This run uses the ASAP7 PDK with modified .lib files. The gates' delay, capacitance and power values were changed, so the results differ from those of the original ASAP7. The other PDK files (.lef, .gds, wire RC) are unchanged.

===== src/rtl/spi_pkg.sv =====
// Shared types and constants for the SPI slave: FSM state encoding,
// frame command codes and the default RAM byte width.
package spi_pkg;

   localparam int SPI_DATA_W = 8;

   typedef enum logic [2:0] {
      ST_IDLE    = 3'd0,
      ST_RECEIVE = 3'd1,
      ST_WAIT_TX = 3'd2,
      ST_SEND    = 3'd3,
      ST_DONE    = 3'd4
   } state_t;

   localparam logic [1:0] CMD_WR_ADDR = 2'b00;
   localparam logic [1:0] CMD_WR_DATA = 2'b01;
   localparam logic [1:0] CMD_RD_ADDR = 2'b10;
   localparam logic [1:0] CMD_RD_DATA = 2'b11;

endpackage


===== src/rtl/spi_slave.sv =====
// SPI slave bridging a serial master to a RAM frame interface (clk is the bit clock).
// Optional macro SPI_RD_ORDER_EN: read-data frames are accepted only after a read-address frame.
module spi_slave
   import spi_pkg::*;
#(
   parameter int DATA_W = SPI_DATA_W
) (
   input  logic              clk,
   input  logic              rst_n,
   input  logic              SS_n,
   input  logic              MOSI,
   output logic              MISO,
   output logic [DATA_W+1:0] rx_data,
   output logic              rx_valid,
   input  logic [DATA_W-1:0] tx_data,
   input  logic              tx_valid,
   output logic [2:0]        o_state
);

   localparam int CNT_W = $clog2(DATA_W + 2);
   localparam logic [CNT_W-1:0] LAST_RX = CNT_W'(DATA_W + 1);
   localparam logic [CNT_W-1:0] LAST_TX = CNT_W'(DATA_W - 1);

   state_t              r_state;
   logic [CNT_W-1:0]    r_cnt;
   logic [DATA_W:0]     r_shift;
   logic [DATA_W+1:0]   r_rx_data;
   logic                r_rx_valid;
   logic [DATA_W-1:0]   r_tx_byte;

   logic [DATA_W+1:0]   w_frame;
   logic [1:0]          w_cmd;
   logic                w_accept;

   // The final sample is taken straight from MOSI so the frame is complete on its last edge.
   assign w_frame = {r_shift, MOSI};
   assign w_cmd   = w_frame[DATA_W+1:DATA_W];

`ifdef SPI_RD_ORDER_EN
   logic r_rd_flag;
   assign w_accept = !((w_cmd == CMD_RD_DATA) && !r_rd_flag);
`else
   assign w_accept = 1'b1;
`endif

   always_ff @(posedge clk or negedge rst_n) begin
      if (!rst_n) begin
         r_state    <= ST_IDLE;
         r_cnt      <= '0;
         r_shift    <= '0;
         r_rx_data  <= '0;
         r_rx_valid <= 1'b0;
         r_tx_byte  <= '0;
`ifdef SPI_RD_ORDER_EN
         r_rd_flag  <= 1'b0;
`endif
      end else begin
         r_rx_valid <= 1'b0;
         if ((r_state != ST_IDLE) && SS_n) begin
            r_state <= ST_IDLE;
            r_cnt   <= '0;
         end else begin
            case (r_state)
               ST_IDLE: begin
                  if (!SS_n) begin
                     r_state <= ST_RECEIVE;
                     r_cnt   <= '0;
                  end
               end
               ST_RECEIVE: begin
                  r_shift <= {r_shift[DATA_W-1:0], MOSI};
                  if (r_cnt == LAST_RX) begin
                     r_cnt <= '0;
                     if (w_accept) begin
                        r_rx_data  <= w_frame;
                        r_rx_valid <= 1'b1;
                     end
                     if (w_accept && (w_cmd == CMD_RD_DATA)) r_state <= ST_WAIT_TX;
                     else                                    r_state <= ST_DONE;
`ifdef SPI_RD_ORDER_EN
                     if (w_cmd == CMD_RD_ADDR)      r_rd_flag <= 1'b1;
                     else if (w_cmd == CMD_RD_DATA) r_rd_flag <= 1'b0;
`endif
                  end else begin
                     r_cnt <= r_cnt + 1'b1;
                  end
               end
               ST_WAIT_TX: begin
                  if (tx_valid) begin
                     r_tx_byte <= tx_data;
                     r_cnt     <= '0;
                     r_state   <= ST_SEND;
                  end
               end
               ST_SEND: begin
                  r_tx_byte <= {r_tx_byte[DATA_W-2:0], 1'b0};
                  if (r_cnt == LAST_TX) begin
                     r_cnt   <= '0;
                     r_state <= ST_DONE;
                  end else begin
                     r_cnt <= r_cnt + 1'b1;
                  end
               end
               ST_DONE: ;
               default: r_state <= ST_IDLE;
            endcase
         end
      end
   end

   // MISO is the MSB of the shifting byte, gated so it is 0 outside SEND.
   assign MISO     = (r_state == ST_SEND) & r_tx_byte[DATA_W-1];
   assign rx_data  = r_rx_data;
   assign rx_valid = r_rx_valid;
   assign o_state  = r_state;

endmodule


===== config.mk =====
export PLATFORM = asap7
export DESIGN_NAME = spi_slave
export DESIGN_NICKNAME = d
export VERILOG_FILES = /design/src/rtl/spi_pkg.sv /design/src/rtl/spi_slave.sv
export SDC_FILE = /design/constraint.sdc
export NUM_CORES = 1
export LEC_CHECK = 0
export ABC_AREA = 1
export BC_NLDM_LIB_FILES = /design/modified/asap7sc7p5t_AO_RVT_FF_nldm_211120.lib /design/modified/asap7sc7p5t_INVBUF_RVT_FF_nldm_220122.lib /design/modified/asap7sc7p5t_OA_RVT_FF_nldm_211120.lib /design/modified/asap7sc7p5t_SIMPLE_RVT_FF_nldm_211120.lib /design/modified/asap7sc7p5t_SEQ_RVT_FF_nldm_220123.lib
export BUFFER_PORTS_ARGS = -buffer_cell BUFx3_ASAP7_75t_R
export CELL_PAD_IN_SITES_DETAIL_PLACEMENT = 1
export CELL_PAD_IN_SITES_GLOBAL_PLACEMENT = 1
export CORE_AREA = 1 1 9.3 9.5
export CORNER = BC
export CTS_CLUSTER_SIZE = 25
export DETAILED_ROUTE_END_ITERATION = 8
export DIE_AREA = 0 0 10.3 10.5
export HOLD_SLACK_MARGIN = 6.0
export PLACE_DENSITY_LB_ADDON = 0.25
export SETUP_SLACK_MARGIN = 20.0
export SYNTH_ARGS = -nofsm -noshare
export SYNTH_HDL_FRONTEND = slang
export SYNTH_SLANG_ARGS = --single-unit

===== constraint.sdc =====
# times in ps, capacitances in fF
create_clock -name clk -period 230 [get_ports clk]
set_clock_uncertainty 10 [all_clocks]
set_input_delay 69 -clock clk [delete_from_list [all_inputs] [get_ports clk]]
set_output_delay 69 -clock clk [all_outputs]
set_load 0.5 [all_outputs]

===== asap7_excerpts/config.mk =====
# From asap7/config.mk (excerpt)
# A value set with ?= is a default, which the design's own settings replace.
export DONT_USE_CELLS          = *x1p*_ASAP7* *xp*_ASAP7*
export DONT_USE_CELLS          += SDF* ICG*
export IO_PLACER_H             ?= M4
export IO_PLACER_V             ?= M5
export PLACE_DENSITY ?= 0.60
export MIN_ROUTING_LAYER       ?= M2
export MIN_CLK_ROUTING_LAYER   ?= M4
export MAX_ROUTING_LAYER       ?= M7

===== asap7_excerpts/tech.lef =====
# From asap7/lef/asap7_tech_1x_201209.lef (excerpt)
LAYER M1
  TYPE ROUTING ;
  DIRECTION VERTICAL ;
  PITCH 0.036 ;
  WIDTH 0.018 ;
END M1
LAYER M2
  TYPE ROUTING ;
  DIRECTION HORIZONTAL ;
  WIDTH 0.018 ;
  PITCH 0.045 0.036 ;
END M2
LAYER M3
  TYPE ROUTING ;
  DIRECTION VERTICAL ;
  PITCH 0.036 ;
  WIDTH 0.018 ;
END M3
LAYER M4
  TYPE ROUTING ;
  DIRECTION HORIZONTAL ;
  PITCH 0.048 ;
  WIDTH 0.024 ;
END M4
LAYER M5
  TYPE ROUTING ;
  DIRECTION VERTICAL ;
  PITCH 0.048 ;
  WIDTH 0.024 ;
END M5
LAYER M6
  TYPE ROUTING ;
  DIRECTION HORIZONTAL ;
  PITCH 0.064 ;
  WIDTH 0.032 ;
END M6
LAYER M7
  TYPE ROUTING ;
  DIRECTION VERTICAL ;
  PITCH 0.064 ;
  WIDTH 0.032 ;
  TYPE ROUTING ;
  DIRECTION VERTICAL ;
END M7
# From asap7/lef/asap7sc7p5t_28_R_1x_220121a.lef (excerpt)
SITE asap7sc7p5t
  CLASS CORE ;
  SIZE 0.054 BY 0.270 ;
END asap7sc7p5t

===== asap7_excerpts/setRC.tcl =====
# From asap7/setRC.tcl (excerpt)
# Resistance in kohm and capacitance in fF, per um of wire. Final timing uses extracted values instead.
set_layer_rc -layer M2 -resistance 4.62311E-02 -capacitance 1.84542E-01
set_layer_rc -layer M3 -resistance 3.63251E-02 -capacitance 1.53955E-01
set_layer_rc -layer M4 -resistance 2.03083E-02 -capacitance 1.89434E-01
set_layer_rc -layer M5 -resistance 1.93005E-02 -capacitance 1.71593E-01
set_layer_rc -layer M6 -resistance 1.18619E-02 -capacitance 1.76146E-01
set_layer_rc -layer M7 -resistance 1.25311E-02 -capacitance 1.47030E-01
set_wire_rc -signal -resistance 3.23151E-02 -capacitance 1.73323E-01
set_wire_rc -clock -resistance 5.13971E-02 -capacitance 1.44549E-01

===== asap7_excerpts/modified/cells.lib =====
/* Modified .lib (not the original ASAP7 values) */
/* Excerpt of the modified library that the flow read. Cells: for some kinds of gate, the type with
   the most total area after synthesis of run 1. It also covers part of the worst setup path after
   synthesis of run 1. Delay tables are given for some arcs of that path, cut to the rows and
   columns near its slews and loads. Where several tables fit an arc's edges, the slowest sets its
   delay; tables that set no delay on this path are left out. Further tables are examples, with
   their first few index points only. All files have the units and conditions of the first. Other
   cells, attributes and tables are omitted. */
/* /design/modified/asap7sc7p5t_AO_RVT_FF_nldm_211120.lib (modified) */
library (asap7sc7p5t_AO_RVT_FF_nldm_211120) {
  delay_model : table_lookup;
  capacitive_load_unit (1,ff);
  leakage_power_unit : "1pW";
  time_unit : "1ps";
  voltage_unit : "1V";
  nom_voltage : 0.77;
  lu_table_template (delay_template_7x7_x1) {
    variable_1 : input_net_transition;
    variable_2 : total_output_net_capacitance;
  }
  power_lut_template (power_template_7x7_x1) {
    variable_1 : input_transition_time;
    variable_2 : total_output_net_capacitance;
  }
  cell (AO21x1_ASAP7_75t_R) {
    area : 0.08748;
    leakage_power () {
      value : 71.3531;
    }
    pin (Y) {
      direction : output;
      function : "(A1 * A2) + (B)";
      internal_power () {
        related_pin : "B";
        when : "(!A1 * !A2)";
        rise_power (power_template_7x7_x1) {
          index_1 ("5, 10, 20");
          index_2 ("0.72, 1.44");
          values ( \
            "0.145739, 0.152595", \
            "0.138741, 0.144383", \
            "0.134644, 0.139758" \
          );
        }
      }
    }
    pin (A1) {
      direction : input;
      capacitance : 0.675809;
    }
    pin (A2) {
      direction : input;
      capacitance : 0.691249;
    }
    pin (B) {
      direction : input;
      capacitance : 0.691565;
    }
  }
  cell (AO21x2_ASAP7_75t_R) {
    area : 0.10206;
    pin (Y) {
      direction : output;
      function : "(A1 * A2) + (B)";
      timing () {
        related_pin : "B";
        timing_sense : positive_unate;
        timing_type : combinational;
        when : "(!A1 * A2)";
        cell_rise (delay_template_7x7_x1) {
          index_1 ("10, 20, 40");
          index_2 ("1.44, 2.88, 5.76");
          values ( \
            "18.3527, 21.4506, 27.0117", \
            "21.8877, 25.0235, 30.6022", \
            "26.7086, 29.909, 35.5608" \
          );
        }
      }
    }
    pin (A1) {
      direction : input;
      capacitance : 0.675402;
    }
    pin (A2) {
      direction : input;
      capacitance : 0.692758;
    }
    pin (B) {
      direction : input;
      capacitance : 0.693034;
    }
  }
}
/* /design/modified/asap7sc7p5t_INVBUF_RVT_FF_nldm_220122.lib (modified) */
library (asap7sc7p5t_INVBUF_RVT_FF_nldm_211120) {
  lu_table_template (delay_template_7x7_x1) {
    variable_1 : input_net_transition;
    variable_2 : total_output_net_capacitance;
  }
  cell (BUFx2_ASAP7_75t_R) {
    area : 0.0729;
    leakage_power () {
      value : 124.379;
    }
    pin (Y) {
      direction : output;
      function : "A";
    }
    pin (A) {
      direction : input;
      capacitance : 0.571272;
    }
  }
  cell (BUFx3_ASAP7_75t_R) {
    area : 0.08748;
    pin (Y) {
      direction : output;
      function : "A";
      timing () {
        related_pin : "A";
        timing_sense : positive_unate;
        timing_type : combinational;
        cell_rise (delay_template_7x7_x1) {
          index_1 ("10, 20");
          index_2 ("2.88, 5.76, 11.52, 23.04");
          values ( \
            "15.2209, 18.1943, 23.6606, 34.2532", \
            "18.0199, 21.0062, 26.4283, 37.0243" \
          );
        }
      }
    }
    pin (A) {
      direction : input;
      capacitance : 0.686578;
    }
  }
  cell (BUFx4f_ASAP7_75t_R) {
    area : 0.11664;
    pin (Y) {
      direction : output;
      function : "A";
      timing () {
        related_pin : "A";
        timing_sense : positive_unate;
        timing_type : combinational;
        cell_fall (delay_template_7x7_x1) {
          index_1 ("40, 80");
          index_2 ("2.88, 5.76, 11.52, 23.04");
          values ( \
            "22.7854, 25.1571, 29.1697, 36.4616", \
            "29.3519, 31.9226, 36.1231, 43.4699" \
          );
        }
      }
    }
    pin (A) {
      direction : input;
      capacitance : 1.07905;
    }
  }
  cell (INVx1_ASAP7_75t_R) {
    area : 0.04374;
    leakage_power () {
      value : 25.1145;
    }
    pin (Y) {
      direction : output;
      function : "!A";
      timing () {
        related_pin : "A";
        timing_sense : negative_unate;
        timing_type : combinational;
        cell_rise (delay_template_7x7_x1) {
          index_1 ("5, 10, 20");
          index_2 ("0.72, 1.44, 2.88");
          values ( \
            "6.02323, 8.31348, 12.7982", \
            "7.73729, 10.2637, 14.7282", \
            "10.163, 13.5189, 18.8069" \
          );
        }
      }
    }
    pin (A) {
      direction : input;
      capacitance : 0.847808;
    }
  }
}
/* /design/modified/asap7sc7p5t_OA_RVT_FF_nldm_211120.lib (modified) */
library (asap7sc7p5t_OA_RVT_FF_nldm_211120) {
  lu_table_template (delay_template_7x7_x1) {
    variable_1 : input_net_transition;
    variable_2 : total_output_net_capacitance;
  }
  cell (OAI21x1_ASAP7_75t_R) {
    area : 0.11664;
    leakage_power () {
      value : 115.384;
    }
    pin (Y) {
      direction : output;
      function : "(!A1 * !A2) + (!B)";
      timing () {
        related_pin : "A1";
        timing_sense : negative_unate;
        timing_type : combinational;
        cell_rise (delay_template_7x7_x1) {
          index_1 ("5, 10, 20");
          index_2 ("0.72, 1.44");
          values ( \
            "9.53012, 11.925", \
            "11.4119, 13.7692", \
            "14.5524, 17.4681" \
          );
        }
      }
    }
    pin (A1) {
      direction : input;
      capacitance : 1.04094;
    }
    pin (A2) {
      direction : input;
      capacitance : 0.906293;
    }
    pin (B) {
      direction : input;
      capacitance : 1.15827;
    }
  }
}
/* /design/modified/asap7sc7p5t_SIMPLE_RVT_FF_nldm_211120.lib (modified) */
library (asap7sc7p5t_SIMPLE_RVT_FF_nldm_250407) {
  lu_table_template (delay_template_7x7) {
    variable_1 : input_net_transition;
    variable_2 : total_output_net_capacitance;
  }
  power_lut_template (power_template_7x7) {
    variable_1 : input_transition_time;
    variable_2 : total_output_net_capacitance;
  }
  cell (AND2x4_ASAP7_75t_R) {
    area : 0.1458;
    pin (Y) {
      direction : output;
      function : "(A * B)";
      timing () {
        related_pin : "B";
        timing_sense : positive_unate;
        timing_type : combinational;
        cell_rise (delay_template_7x7) {
          index_1 ("40, 80, 160");
          index_2 ("2.88, 5.76");
          values ( \
            "25.0797, 28.0536", \
            "30.1881, 33.1906", \
            "36.2967, 39.546" \
          );
        }
      }
    }
    pin (A) {
      direction : input;
      capacitance : 0.970329;
    }
    pin (B) {
      direction : input;
      capacitance : 0.935078;
    }
  }
  cell (AND3x1_ASAP7_75t_R) {
    area : 0.08748;
    cell_leakage_power : 90.92;
    leakage_power () {
      value : 90.92;
    }
    pin (Y) {
      direction : output;
      function : "(A * B * C)";
      timing () {
        related_pin : "A";
        timing_sense : positive_unate;
        timing_type : combinational;
        cell_rise (delay_template_7x7) {
          index_1 ("10, 20");
          index_2 ("0.72, 1.44, 2.88");
          values ( \
            "20.2559, 23.2879, 28.4862", \
            "23.2205, 26.2685, 31.4832" \
          );
        }
      }
    }
    pin (A) {
      direction : input;
      capacitance : 0.561857;
    }
    pin (B) {
      direction : input;
      capacitance : 0.526704;
    }
    pin (C) {
      direction : input;
      capacitance : 0.555059;
    }
  }
  cell (NAND2x1_ASAP7_75t_R) {
    area : 0.08748;
    cell_leakage_power : 70.1019;
    leakage_power () {
      value : 70.1019;
    }
    pin (Y) {
      direction : output;
      function : "(!A) + (!B)";
      timing () {
        related_pin : "A";
        timing_sense : negative_unate;
        timing_type : combinational;
        cell_rise (delay_template_7x7) {
          index_1 ("5, 10, 20");
          index_2 ("0.72, 1.44");
          values ( \
            "10.159, 12.7819", \
            "12.3061, 14.9447", \
            "16.1055, 19.2451" \
          );
        }
      }
    }
    pin (A) {
      direction : input;
      capacitance : 1.33794;
    }
    pin (B) {
      direction : input;
      capacitance : 1.33988;
    }
  }
  cell (NOR2x1_ASAP7_75t_R) {
    area : 0.08748;
    cell_leakage_power : 58.7173;
    leakage_power () {
      value : 58.7173;
    }
    pin (Y) {
      direction : output;
      function : "(!A * !B)";
      internal_power () {
        related_pin : "B";
        rise_power (power_template_7x7) {
          index_1 ("5, 10");
          index_2 ("0.72, 1.44");
          values ( \
            "0.641055, 0.65587", \
            "0.624583, 0.636869" \
          );
        }
      }
    }
    pin (A) {
      direction : input;
      capacitance : 1.35091;
    }
    pin (B) {
      direction : input;
      capacitance : 1.3692;
    }
  }
  cell (NOR3x2_ASAP7_75t_R) {
    area : 0.2916;
    pin (Y) {
      direction : output;
      function : "(!A * !B * !C)";
      timing () {
        related_pin : "A";
        timing_sense : negative_unate;
        timing_type : combinational;
        cell_fall (delay_template_7x7) {
          index_1 ("10, 20, 40");
          index_2 ("2.88, 5.76, 11.52");
          values ( \
            "12.0727, 16.3458, 24.5372", \
            "15.074, 19.9352, 28.2005", \
            "19.0399, 25.3436, 35.3574" \
          );
        }
      }
    }
    pin (A) {
      direction : input;
      capacitance : 3.59658;
    }
    pin (B) {
      direction : input;
      capacitance : 3.51595;
    }
    pin (C) {
      direction : input;
      capacitance : 3.26353;
    }
  }
  cell (TIEHIx1_ASAP7_75t_R) {
    area : 0.04374;
    cell_leakage_power : 0.934034;
    leakage_power () {
      value : 0.934034;
    }
    pin (H) {
      direction : output;
      function : "1";
    }
  }
  cell (XOR2x2_ASAP7_75t_R) {
    area : 0.16038;
    cell_leakage_power : 231.848;
    leakage_power () {
      value : 231.848;
    }
    pin (Y) {
      direction : output;
      function : "(A * !B) + (!A * B)";
      timing () {
        related_pin : "A";
        timing_sense : non_unate;
        timing_type : combinational;
        cell_rise (delay_template_7x7) {
          index_1 ("5, 10, 20");
          index_2 ("1.44, 2.88, 5.76");
          values ( \
            "36.6146, 40.7124, 47.6881", \
            "38.9404, 43.0448, 50.0191", \
            "42.9853, 47.0931, 54.0718" \
          );
        }
      }
    }
    pin (A) {
      direction : input;
      capacitance : 0.85641;
    }
    pin (B) {
      direction : input;
      capacitance : 0.930296;
    }
  }
}
/* /design/modified/asap7sc7p5t_SEQ_RVT_FF_nldm_220123.lib (modified) */
library (asap7sc7p5t_SEQ_RVT_FF_nldm_220123) {
  lu_table_template (delay_template_7x7) {
    variable_1 : input_net_transition;
    variable_2 : total_output_net_capacitance;
  }
  power_lut_template (passive_power_template_7x1) {
    variable_1 : input_transition_time;
  }
  cell (DFFASRHQNx1_ASAP7_75t_R) {
    area : 0.37908;
    leakage_power () {
      value : 143.003;
    }
    pin (QN) {
      direction : output;
      function : "IQN";
      timing () {
        related_pin : "CLK";
        timing_sense : non_unate;
        timing_type : rising_edge;
        cell_rise (delay_template_7x7) {
          index_1 ("5, 10");
          index_2 ("2.88, 5.76, 11.52, 23.04");
          values ( \
            "47.2315, 57.1031, 73.8953, 105.295", \
            "48.7901, 58.6596, 75.4896, 106.822" \
          );
        }
      }
    }
    pin (CLK) {
      direction : input;
      capacitance : 0.472963;
      internal_power () {
        when : "(!D * !RESETN * !SETN * !QN)";
        rise_power (passive_power_template_7x1) {
          index_1 ("5, 10");
          values ( \
            "0.36795, 0.362626" \
          );
        }
      }
    }
    pin (D) {
      direction : input;
      capacitance : 0.586023;
    }
    pin (RESETN) {
      direction : input;
      capacitance : 0.754734;
    }
    pin (SETN) {
      direction : input;
      capacitance : 1.09459;
    }
    ff (IQN,IQNN) {
      clear : "!SETN";
      clocked_on : "CLK";
      next_state : "!D";
      preset : "!RESETN";
    }
  }
}

(results with the modified .lib)
# The excerpt's cells in the synthesized netlist of run 1
[synth_cells_by_type]
columns = ["cell_type", "count", "area_um2"]
rows = [
  ["DFFASRHQNx1", 35, 13.268],
  ["AO21x1", 31, 2.712],
  ["NOR2x1", 29, 2.537],
  ["AND3x1", 16, 1.400],
  ["INVx1", 30, 1.312],
  ["OAI21x1", 11, 1.283],
  ["NAND2x1", 12, 1.050],
  ["BUFx2", 4, 0.292],
  ["NOR3x2", 1, 0.292],
  ["BUFx3", 3, 0.262],
  ["XOR2x2", 1, 0.160],
  ["AND2x4", 1, 0.146],
  ["BUFx4f", 1, 0.117],
  ["AO21x2", 1, 0.102],
  ["TIEHIx1", 1, 0.044],
  ["other types (9)", 23, 2.726],
  ["total", 200, 27.702],
]

# Cell delays on the worst setup path before layout of run 1
# OpenSTA, ideal clock, no wires.
[synth_launch]
path_kind = "register -> register"
launch_clk_at_ps = 0.0
[synth_arcs]
columns = ["cell_type", "arc", "edge_in_out", "in_slew_ps", "load_cap_fF", "cell_delay_ps"]
rows = [
  ["DFFASRHQNx1", "CLK to QN", "rise to rise", 0.0, 6.06, 56.4],
  ["AND2x4", "B to Y", "rise to rise", 46.4, 4.29, 27.4],
  ["AND3x1", "A to Y", "rise to rise", 13.3, 0.69, 21.1],
  ["BUFx3", "A to Y", "rise to rise", 10.5, 7.31, 19.8],
  ["NOR3x2", "A to Y", "rise to fall", 18.2, 9.28, 24.3],
  ["BUFx4f", "A to Y", "fall to fall", 47.9, 8.75, 28.6],
  ["NOR2x1", "B to Y", "fall to rise", 15.9, 0.69, 9.8],
  ["AO21x2", "B to Y", "rise to rise", 12.4, 0.59, 17.4],
]
[synth_path_end]
t_arrival_ps = 204.7
t_required_ps = 204.9
path_slack_ps = 0.1

(results with the modified .lib)
==> results of run 1 <==
Yosys cell counts, types with 2 or more instances:
| cell | number | area (um2) |
|---|---|---|
| AO21x1 | 31 | 2.712 |
| OA21x2 | 7 | 0.7144 |
| NOR2x1 | 29 | 2.537 |
| BUFx6f | 2 | 0.2916 |
| AND2x2 | 4 | 0.3499 |
| NAND2x1 | 12 | 1.050 |
| OAI21x1 | 11 | 1.283 |
| BUFx2 | 4 | 0.2916 |
| AOI21x1 | 2 | 0.2333 |
| INVx1 | 30 | 1.312 |
| DFFASRHQNx1 | 35 | 13.27 |
| NAND3x1 | 3 | 0.4811 |
| AND3x1 | 16 | 1.400 |
| INVx2 | 2 | 0.1166 |
| BUFx3 | 3 | 0.2624 |
layer usage:
layer / vias up / share of wire / global-route usage
M1: 771 / - / -
M2: 1111 / 0.41 / 0.1344
M3: 66 / 0.50 / 0.1212
M4: 22 / 0.050 / 0.01396
M5: 0 / 0.034 / 0.02340
M6: 0 / 0 / 0
M7: - / 0 / 0
logic make-up after synthesis:
kind of cell,Yosys count,synth area share
simple gates,66,0.2258
compound gates,53,0.1868
buf+inv,44,0.1011
flops,35,0.4789
xor+xnor,1,0.005789
other cells,1,0.001579
state kept, by name, indices dropped and copies added (netlist names):
name	flops
rx_data	10
rx_valid	1
r_tx_byte	8
r_cnt	4
r_shift	9
o_state	3
critical path, cell delays in order (launching register included):
cell and delay [ps]:
DFFASRHQNx1 51, INVx2 14, NOR2x2 11, AND3x1 22, BUFx3 13
final timing paths:
path / cells after the start / end / start / slack (ps)
setup reg to reg: 7 / r_cnt[0] / o_state[2] / 14
min in group clk: 1 / r_cnt[1] / r_cnt[1] / 36
hold reg to reg: 1 / r_cnt[1] / r_cnt[1] / 36
max in group asynchronous: 1 / r_cnt[3] / rst_n / 164
setup / recovery: 4 / MISO / o_state[2] / 1
hold / removal: 1 / rx_data[3] / rst_n / 27
through the flow:
stage	hold WS, ps	power (uW)	utilization	cells
after global placement	36.50	675.8	0.4847	325
after global routing	25.05	941.5	0.5341	352
after CTS	27.24	879.2	0.5180	344
after floorplan	34.58	619.4	-	234
after detailed placement	36.86	679.0	0.4847	325
final	26.79	912.5	0.5341	352
repair_timing:
action                     in CTS  in global routing
setup endpoints to repair      17                 25
setup buffers                  11                  5
pin swaps                      13                  5
gates resized for setup        11                 10
cloned                          1                  3
layout make-up:
type                    instances  area share
inverters                      33     0.04303
flip-flops and latches         35      0.3593
clock buffers                   7     0.02092
repair buffers                 60      0.1544
multi-input cells             120      0.3320
well taps                      62     0.04895
tie cells                      35     0.04145
where the power goes:
| group | internal (uW) | switching (uW) |
|---|---|---|
| clock network | 87.4 | 71.1 |
| registers | 306 | 55.6 |
| logic | 216 | 176 |
cells in the final DEF (no fill, tap or decap), drive strengths merged, types with 7 or more instances in the layout:
master,instances
AO21,32
OA21,7
OAI21,11
NAND2,12
DFFASRHQN,35
BUF,67
INV,33
AND3,16
NOR2,29
TIEHI,35
==> run_results.csv, run 1 <==
group,metric,value,unit
worst_setup_path,crit_fanout,2,
power,peakVddDrop,4.329,mV
worst_setup_path,cp.arrival,150,ps
clock_network,clkSinkCount,35,
floorplan,row_count,31,
detailed_routing,wl_per_cell,1.491,um
placed_design,port_buffers,27,
detailed_routing,m3WireLength,265,um
placed_design,place_area,33.52,um2
detailed_routing,drc,0,
placed_design,gp_congestion,0.4977,
worst_setup_path,worstSetupPathType,"reg -> out",
global_route,globalRouteOverflowTotal,0,
detailed_routing,wl_m2,215,um
sta,final_critical_path_setup_slack,1.152,ps
global_route,grt_usage,0.06004,
clock_network,clock_latency,38,ps
synthesis,synthCells,200,
power,p_leak,0.02596,uW
sta,hold_viol,0,
clock_network,cts_tree,"done",
floorplan,num_io_pins,28,
global_route,grt_pass1_vias,1877,
worst_hold_path,hold_path.class,"in -> async",
sta,tightest_slew,78.37,ps
floorplan,die_w,10.30,um
floorplan,dieArea,108.2,um2
worst_setup_path,cp-start-kind,"register",
finish,nets,303,
floorplan,coreArea,69.15,um2
placed_design,pre_cts_ws,1.271,ps
detailed_routing,drt_iter0_markers,78,
sta,fin_crit,228.8,ps
finish,area_growth,33.32,%
detailed_routing,m4WireLength,26,um
synthesis,synth_area_per_cell,0.1385,um2
synthesis,synthDistinctLibCells,24,
synthesis,yosysWarningCount,1,
power,power_density,24710,nW/um2
finish,stdcell_area,36.93,um2
placed_design,dp_hpwl,363.4,um
detailed_routing,drtPass1Iterations,2,
finish,num_antenna_cells,0,
detailed_routing,via_count,1970,
sta,slew_headroom,0.7551,
sta,setup_viol,0,
clock_network,ctsHoldBuffers,0,
sta,max_freq,4.370,GHz
detailed_routing,via_per_inst,5.597,
floorplan,die_h,10.50,um
worst_setup_path,end_kind,"output port",
synthesis,syn_area,27.70,um2
finish,drive_above_1_share,0.3345,
sta,finalCritPeriodShare,0.9950,
clock_network,cts_root_buf,"BUFx2",
floorplan,start_util,0.4006,
detailed_routing,drtAntennaViolNets,0,
run_status,status,"complete, no violations",
sta,rsz0062_at_grt,"true",
job,cap_violations,0,
clock_network,clkTransAtPathRegs,23,ps
global_route,grt_max_degree,36,
clock_network,cts_buffers,5,
synthesis,ys.flop_type,"DFFASRHQNx1",
finish,nFillCells,495,
synthesis,ys_seq_area_frac,0.4789,
clock_network,cts.htree.levels,2,
sta,fin_tns_setup,0,ps
synthesis,async_flop_share,1.000,
finish,multi_input_area,12.26,um2
detailed_routing,drt_wl_total,525,um
finish,regArea,13.27,um2
global_route,grt_pass1_wl,847,um
synthesis,ys_seq_elements,35,
clock_network,cts_buffer_depth,2,
worst_setup_path,required,151,ps
sta,drv_slew,0,
No activity file was read; power rests on OpenSTA's default activity.
==> inputs of run 2 (changes only) <==
--- a/config.mk
+++ b/config.mk
@@ -7,7 +7,7 @@
 export LEC_CHECK = 0
 export ABC_AREA = 1
 export BC_NLDM_LIB_FILES = /design/modified/asap7sc7p5t_AO_RVT_FF_nldm_211120.lib /design/modified/asap7sc7p5t_INVBUF_RVT_FF_nldm_220122.lib /design/modified/asap7sc7p5t_OA_RVT_FF_nldm_211120.lib /design/modified/asap7sc7p5t_SIMPLE_RVT_FF_nldm_211120.lib /design/modified/asap7sc7p5t_SEQ_RVT_FF_nldm_220123.lib
-export BUFFER_PORTS_ARGS = -buffer_cell BUFx3_ASAP7_75t_R
+export BUFFER_PORTS_ARGS = -buffer_cell BUFx2_ASAP7_75t_R
 export CELL_PAD_IN_SITES_DETAIL_PLACEMENT = 1
 export CELL_PAD_IN_SITES_GLOBAL_PLACEMENT = 1
 export CORE_AREA = 1 1 9.3 9.5
(results with the modified .lib)
==> run 2 against run 1 <==
Net effect: the run now ends with negative setup slack unresolved; power up 5.9%; final area increased by 5.0%; die area is the same; core utilization is 2.7 points higher; global-route usage barely moved; clock power is 6% higher; worst setup slack worse by 7.6 ps; critical path type unchanged; largest power group unchanged.
==> run_results.csv, run 2 (same netlist as run 1, synthesis figures left out) <==
group,metric,value,unit
run_status,status,"finished, violations left",
run_status,violations,"negative setup slack",
worst_setup_path,path_cells,"BUFx3, NOR2x2, AND3x1, BUFx3",
global_route,grt_pass1_wl,840,um
sta,setup_viol,1,
clock_network,cts.htree.levels,2,
finish,nets,316,
worst_setup_path,required,151,ps
finish,stdcell_area,38.77,um2
floorplan,die_w,10.30,um
finish,drive_above_1_share,0.3750,
sta,hold_viol,0,
detailed_routing,m3WireLength,313,um
global_route,grt_max_degree,36,
worst_setup_path,cp.arrival,157,ps
power,p_leak,0.02867,uW
sta,fin_tns_setup,-6.406,ps
job,cap_violations,0,
sta,tightest_slew,112.5,ps
power,peakVddDrop,4.660,mV
finish,nFillCells,499,
sta,slew_headroom,0.6483,
detailed_routing,drtAntennaViolNets,0,
worst_setup_path,end_kind,"output port",
clock_network,ctsHoldBuffers,0,
detailed_routing,drc,0,
placed_design,gp_congestion,0.5085,
worst_setup_path,r2r_setup_slack,3,ps
sta,max_freq,4.230,GHz
global_route,grt_pass1_vias,1827,
detailed_routing,drtPass1Iterations,2,
clock_network,cts_buffers,5,
detailed_routing,via_per_inst,5.587,
clock_network,clkSinkCount,35,
floorplan,start_util,0.4006,
floorplan,row_count,31,
finish,area_growth,39.95,%
detailed_routing,m4WireLength,38,um
clock_network,clkTransAtPathRegs,26,ps
worst_setup_path,cpPeakStageDelay,50,ps
clock_network,cts_buffer_depth,2,
detailed_routing,via_count,2045,
power,power_density,24930,nW/um2
placed_design,place_area,33.04,um2
finish,num_antenna_cells,0,
floorplan,dieArea,108.2,um2
detailed_routing,drt_wl_total,590,um
sta,final_critical_path_setup_slack,-6.406,ps
floorplan,die_h,10.50,um
worst_setup_path,r2r_end,"o_state[0]",
floorplan,coreArea,69.15,um2
sta,drv_slew,0,
worst_setup_path,slowest_stage,"DFFASRHQNx1",
sta,finalCritPeriodShare,1.028,
worst_setup_path,cpMostUsedCell,"BUFx3",
worst_setup_path,cp-start-kind,"register",
sta,whs,32.51,ps
worst_setup_path,crit_fanout,2,
finish,largest_reg_flops,10,
clock_network,cts_tree,"done",
sta,fin_crit,236.4,ps
floorplan,num_io_pins,28,
power,finalPower,966.6,uW
finish,mostFrequentLayoutCells,"DFFASRHQNx1, TIEHIx1, BUFx3",
placed_design,port_buffers,27,
detailed_routing,drt_iter0_markers,45,
worst_setup_path,critPathBufInv,2,
sta,rsz0062_at_grt,"true",
clock_network,cts_root_buf,"BUFx2",
worst_setup_path,rr_worst_depth,9,
global_route,grt_usage,0.06005,
detailed_routing,wl_m2,219,um
worst_setup_path,worstReg2RegStart,"o_state[0]",
global_route,globalRouteOverflowTotal,0,
clock_network,clock_latency,39,ps
worst_hold_path,hold_path.class,"in -> async",
detailed_routing,wl_per_cell,1.612,um
placed_design,dp_hpwl,355.2,um
worst_setup_path,worstSetupPathType,"reg -> out",
worst_setup_path,critPathTopFamily,"flip-flops",
[run 2: cell count changes in the layout (fill, tap and decap cells not counted), moves of 2 or more]
| cell | previous run | this run |
|---|---|---|
| AND3x2 | 2 | 0 |
| AND3x4 | 1 | 4 |
| BUFx2 | 6 | 29 |
| NAND2x2 | 0 | 2 |
| BUFx6f | 8 | 13 |
| BUFx3 | 51 | 32 |
| NAND2x1 | 12 | 10 |
| BUFx4f | 0 | 3 |
[run 2: layer usage]
layer  track usage  part of all wire  up-vias
M1               -                 -      798
M2          0.1331              0.37     1136
M3          0.1206              0.53       88
M4         0.01580             0.064       23
M5         0.02379             0.031        0
M6               0                 0        0
M7               0                 0        -
[run 2: cell type report]
class                           instances  area, um2  share of cell area
Sequential cell                        35      13.27              0.3422
Multi-Input combinational cell        120      12.66              0.3264
Timing Repair Buffer                   73      7.057              0.1820
Tap cell                               62      1.808             0.04663
Inverter                               33      1.618             0.04175
Tie cell                               35      1.531             0.03949
Clock buffer                            7     0.7727             0.01993
Clock inverter                          1    0.05832            0.001504
[run 2: repair_timing]
| item | CTS | global route |
|---|---|---|
| pin swaps | 8 | 17 |
| gates resized for setup | 12 | 31 |
| hold endpoints to repair | 0 | 0 |
| cloned | 1 | 3 |
| endpoints found under the setup margin | 17 | 38 |
| setup buffers | 12 | 18 |
[run 2: power breakdown]
group / switching (uW) / internal [uW] / leakage [uW] / total, uW
clock: 78.5 / 89.0 / 0.000880 / 167
sequential: 53.0 / 306 / 0.00306 / 359
combinational: 196 / 244 / 0.0247 / 440
[run 2: worst max-delay path by stage]
| stage | start | end | slack (ps) | depth (start not counted) |
|---|---|---|---|---|
| 3_3_place_gp | SS_n | o_state[2] | 3 | 9 |
| 5_1_grt | o_state[0] | MISO | -13 | 4 |
| 2_1_floorplan | o_state[0] | r_tx_byte[6] | 2 | 7 |
| 3_5_place_dp | SS_n | o_state[2] | -0.2 | 9 |
| 4_1_cts | o_state[1] | MISO | -3 | 3 |
| 6_report | o_state[0] | MISO | -6 | 4 |
[run 2: per-stage QoR]
stage | utilization | setup WS [ps] | instances
after floorplan | - | 1.885 | 234
after global placement | 0.4778 | 2.788 | 324
after detailed placement | 0.4778 | -0.1959 | 324
after CTS | 0.5130 | -2.952 | 345
after global routing | 0.5606 | -12.71 | 366
final | 0.5606 | -6.406 | 366
==> inputs of run 3 (changes only) <==
--- a/config.mk
+++ b/config.mk
@@ -5,16 +5,16 @@
 export SDC_FILE = /design/constraint.sdc
 export NUM_CORES = 1
 export LEC_CHECK = 0
-export ABC_AREA = 1
 export BC_NLDM_LIB_FILES = /design/modified/asap7sc7p5t_AO_RVT_FF_nldm_211120.lib /design/modified/asap7sc7p5t_INVBUF_RVT_FF_nldm_220122.lib /design/modified/asap7sc7p5t_OA_RVT_FF_nldm_211120.lib /design/modified/asap7sc7p5t_SIMPLE_RVT_FF_nldm_211120.lib /design/modified/asap7sc7p5t_SEQ_RVT_FF_nldm_220123.lib
 export BUFFER_PORTS_ARGS = -buffer_cell BUFx2_ASAP7_75t_R
 export CELL_PAD_IN_SITES_DETAIL_PLACEMENT = 1
 export CELL_PAD_IN_SITES_GLOBAL_PLACEMENT = 1
-export CORE_AREA = 1 1 9.3 9.5
+export CORE_AREA = 1 1 9.1 9.3
 export CORNER = BC
 export CTS_CLUSTER_SIZE = 25
 export DETAILED_ROUTE_END_ITERATION = 8
-export DIE_AREA = 0 0 10.3 10.5
+export DIE_AREA = 0 0 10.1 10.3
+export GPL_TIMING_DRIVEN = 0
 export HOLD_SLACK_MARGIN = 6.0
 export PLACE_DENSITY_LB_ADDON = 0.25
 export SETUP_SLACK_MARGIN = 20.0
(results with the modified .lib)
==> run 3 against run 2 <==
Net effect: the flow still finishes with violations (negative setup slack); worst setup slack got worse by 32 ps; power grew 3.4%; combinational power up 5.5%; clock-buffer cell count up 1; final area decreased by 6.5%; via count decreased by 6.8%; first-iteration DRC count shrank 58%; sequential share of layout area increased by 2.4 points.
==> run_results.csv, run 3 <==
group,metric,value,unit
clock_network,cts_root_buf,"BUFx2",
synthesis,yosysWarningCount,1,
sta,max_freq,3.722,GHz
floorplan,row_count,30,
finish,area_growth,35.20,%
clock_network,cts.htree.levels,2,
power,peakVddDrop,5.630,mV
run_status,status,"finished, violations left",
power,p_leak,0.02629,uW
sta,slew_headroom,0.6063,
synthesis,ys.flop_type,"DFFASRHQNx1",
floorplan,die_w,10.10,um
placed_design,gp_congestion,0.4961,
synthesis,netlist_top_cells_count,"DFFASRHQNx1, AOI21x1, INVx1",
synthesis,ys_seq_area_frac,0.4951,
synthesis,synth_top_area_share,0.4951,
sta,tightest_slew,126.0,ps
worst_setup_path,crit_fanout,2,
run_status,violations,"negative setup slack",
sta,finalCritPeriodShare,1.168,
floorplan,start_util,0.4112,
sta,final_critical_path_setup_slack,-38.69,ps
finish,num_antenna_cells,0,
synthesis,syn_area,26.80,um2
worst_setup_path,r2r_setup_slack,-17,ps
finish,nets,281,
detailed_routing,wl_per_cell,1.666,um
worst_setup_path,r2r_end,"o_state[2]",
finish,drive_above_1_share,0.3941,
finish,regArea,13.27,um2
worst_setup_path,worstSetupPathType,"reg -> out",
finish,largest_reg_flops,10,
clock_network,clkSinkCount,35,
global_route,grt_pass1_wl,843,um
floorplan,die_h,10.30,um
global_route,grt_pass1_vias,1866,
finish,utilization,0.5559,
clock_network,clock_latency,39,ps
synthesis,async_flop_share,1.000,
synthesis,synthDistinctLibCells,30,
job,cap_violations,0,
sta,hold_viol,0,
synthesis,synth.most_common_cell,"DFFASRHQNx1",
detailed_routing,via_count,1906,
worst_setup_path,worstReg2RegStart,"o_state[0]",
finish,mostFrequentLayoutCells,"DFFASRHQNx1, TIEHIx1, BUFx2",
sta,setup_viol,13,
worst_setup_path,cp.arrival,190,ps
placed_design,place_area,32.24,um2
clock_network,cts_buffers,5,
clock_network,clkTransAtPathRegs,24,ps
sta,rsz0062_at_grt,"true",
synthesis,synthCells,179,
sta,drv_slew,0,
detailed_routing,drtPass1Iterations,4,
floorplan,num_io_pins,28,
global_route,grt_max_degree,36,
clock_network,cts_tree,"done",
finish,nFillCells,472,
clock_network,cts_buffer_depth,2,
sta,fin_crit,268.7,ps
worst_setup_path,end_kind,"output port",
detailed_routing,drc,0,
detailed_routing,drt_wl_total,548,um
worst_setup_path,rr_worst_depth,8,
power,power_density,27580,nW/um2
worst_hold_path,hold_path.class,"in -> async",
detailed_routing,drtAntennaViolNets,0,
placed_design,port_buffers,26,
worst_setup_path,cp-start-kind,"register",
synthesis,synth_area_per_cell,0.1497,um2
sta,whs,27.40,ps
global_route,grt_usage,0.06238,
worst_setup_path,required,151,ps
floorplan,dieArea,104.0,um2
synthesis,ys_seq_elements,35,
floorplan,coreArea,65.17,um2
synthesis,synth_area_leader_cell,"DFFASRHQNx1",
global_route,globalRouteOverflowTotal,0,
placed_design,dp_hpwl,351.2,um
detailed_routing,via_per_inst,5.793,
synthesis,synthTopCellsByArea,"DFFASRHQNx1, AOI21x1, AND3x1",
finish,multi_input_area,11.96,um2
detailed_routing,drt_iter0_markers,19,
finish,stdcell_area,36.23,um2
run 3: changes by cell type after synthesis, moves of 7 or more:
cell	before	now
NOR2x1	29	5
OAI21x1	11	4
OA211x2	0	8
INVx1	30	19
AO21x1	31	8
AOI21x1	2	25
AND2x2	4	11
run 3: power by group:
group	leakage, uW	switching [uW]	total (uW)	internal (uW)
Combinational	0.0224	187	464	277
Clock	0.000762	72.6	150	77.8
Sequential	0.00316	62.7	385	322
Total	0.0263	322	999	677
run 3: cell type report:
type,instances,area share
Sequential cell,35,0.3662
Tap cell,60,0.04829
Inverter,23,0.03340
Tie cell,35,0.04225
Timing Repair Buffer,48,0.1147
Buffer,11,0.04467
Clock buffer,8,0.02052
Multi-Input combinational cell,109,0.3300
run 3: cell families after synthesis:
family                 after synthesis  share of synthesized area
AO/OA/AOI/OAI                       52                     0.2193
buffers and inverters               34                    0.08977
other                                1                   0.001632
AND/OR/NAND/NOR                     57                     0.1942
flip-flops                          35                     0.4951
run 3: worst max-delay path by stage:
stage / slack [ps] / cells after the start / endpoint / start
after detailed placement: -22 / 6 / MISO / o_state[1]
after global placement: -22 / 6 / MISO / o_state[1]
after floorplan: 1 / 5 / MISO / o_state[1]
after global routing: -45 / 6 / MISO / o_state[0]
after CTS: -39 / 7 / MISO / o_state[2]
final: -39 / 6 / MISO / o_state[0]
run 3: critical path: stages (launching register included):
cell	delay, ps
DFFASRHQNx1	46
BUFx12	21
OR3x1	33
BUFx3	17
BUFx6f	13
NOR2x2	7
BUFx3	13
run 3: stage by stage:
step / cells / worst slack, ps / setup TNS, ps / total power, uW
3_3_place_gp: 299 / -21.82 / -31.03 / 718.1
2_1_floorplan: 213 / 1.388 / 0 / 673.7
4_1_cts: 316 / -38.87 / -51.72 / 902.9
3_5_place_dp: 299 / -21.53 / -31.12 / 722.1
5_1_grt: 329 / -44.55 / -161.3 / 1028
6_report: 329 / -38.69 / -95.97 / 999.2
run 3: layer usage:
layer / GRT usage / routed length [um]
M2: 0.1330 / 203
M3: 0.1267 / 290
M4: 0.02070 / 32
M5: 0.02424 / 21
M6: 0 / 0
M7: 0 / 0
run 3: timing repair:
action	CTS	global route
endpoints found under the hold margin	0	0
hold buffers	0	0
endpoints found under the setup margin	16	38
setup buffers	9	12
gates cloned	0	1
gates resized for setup	8	24
pin swaps	7	13
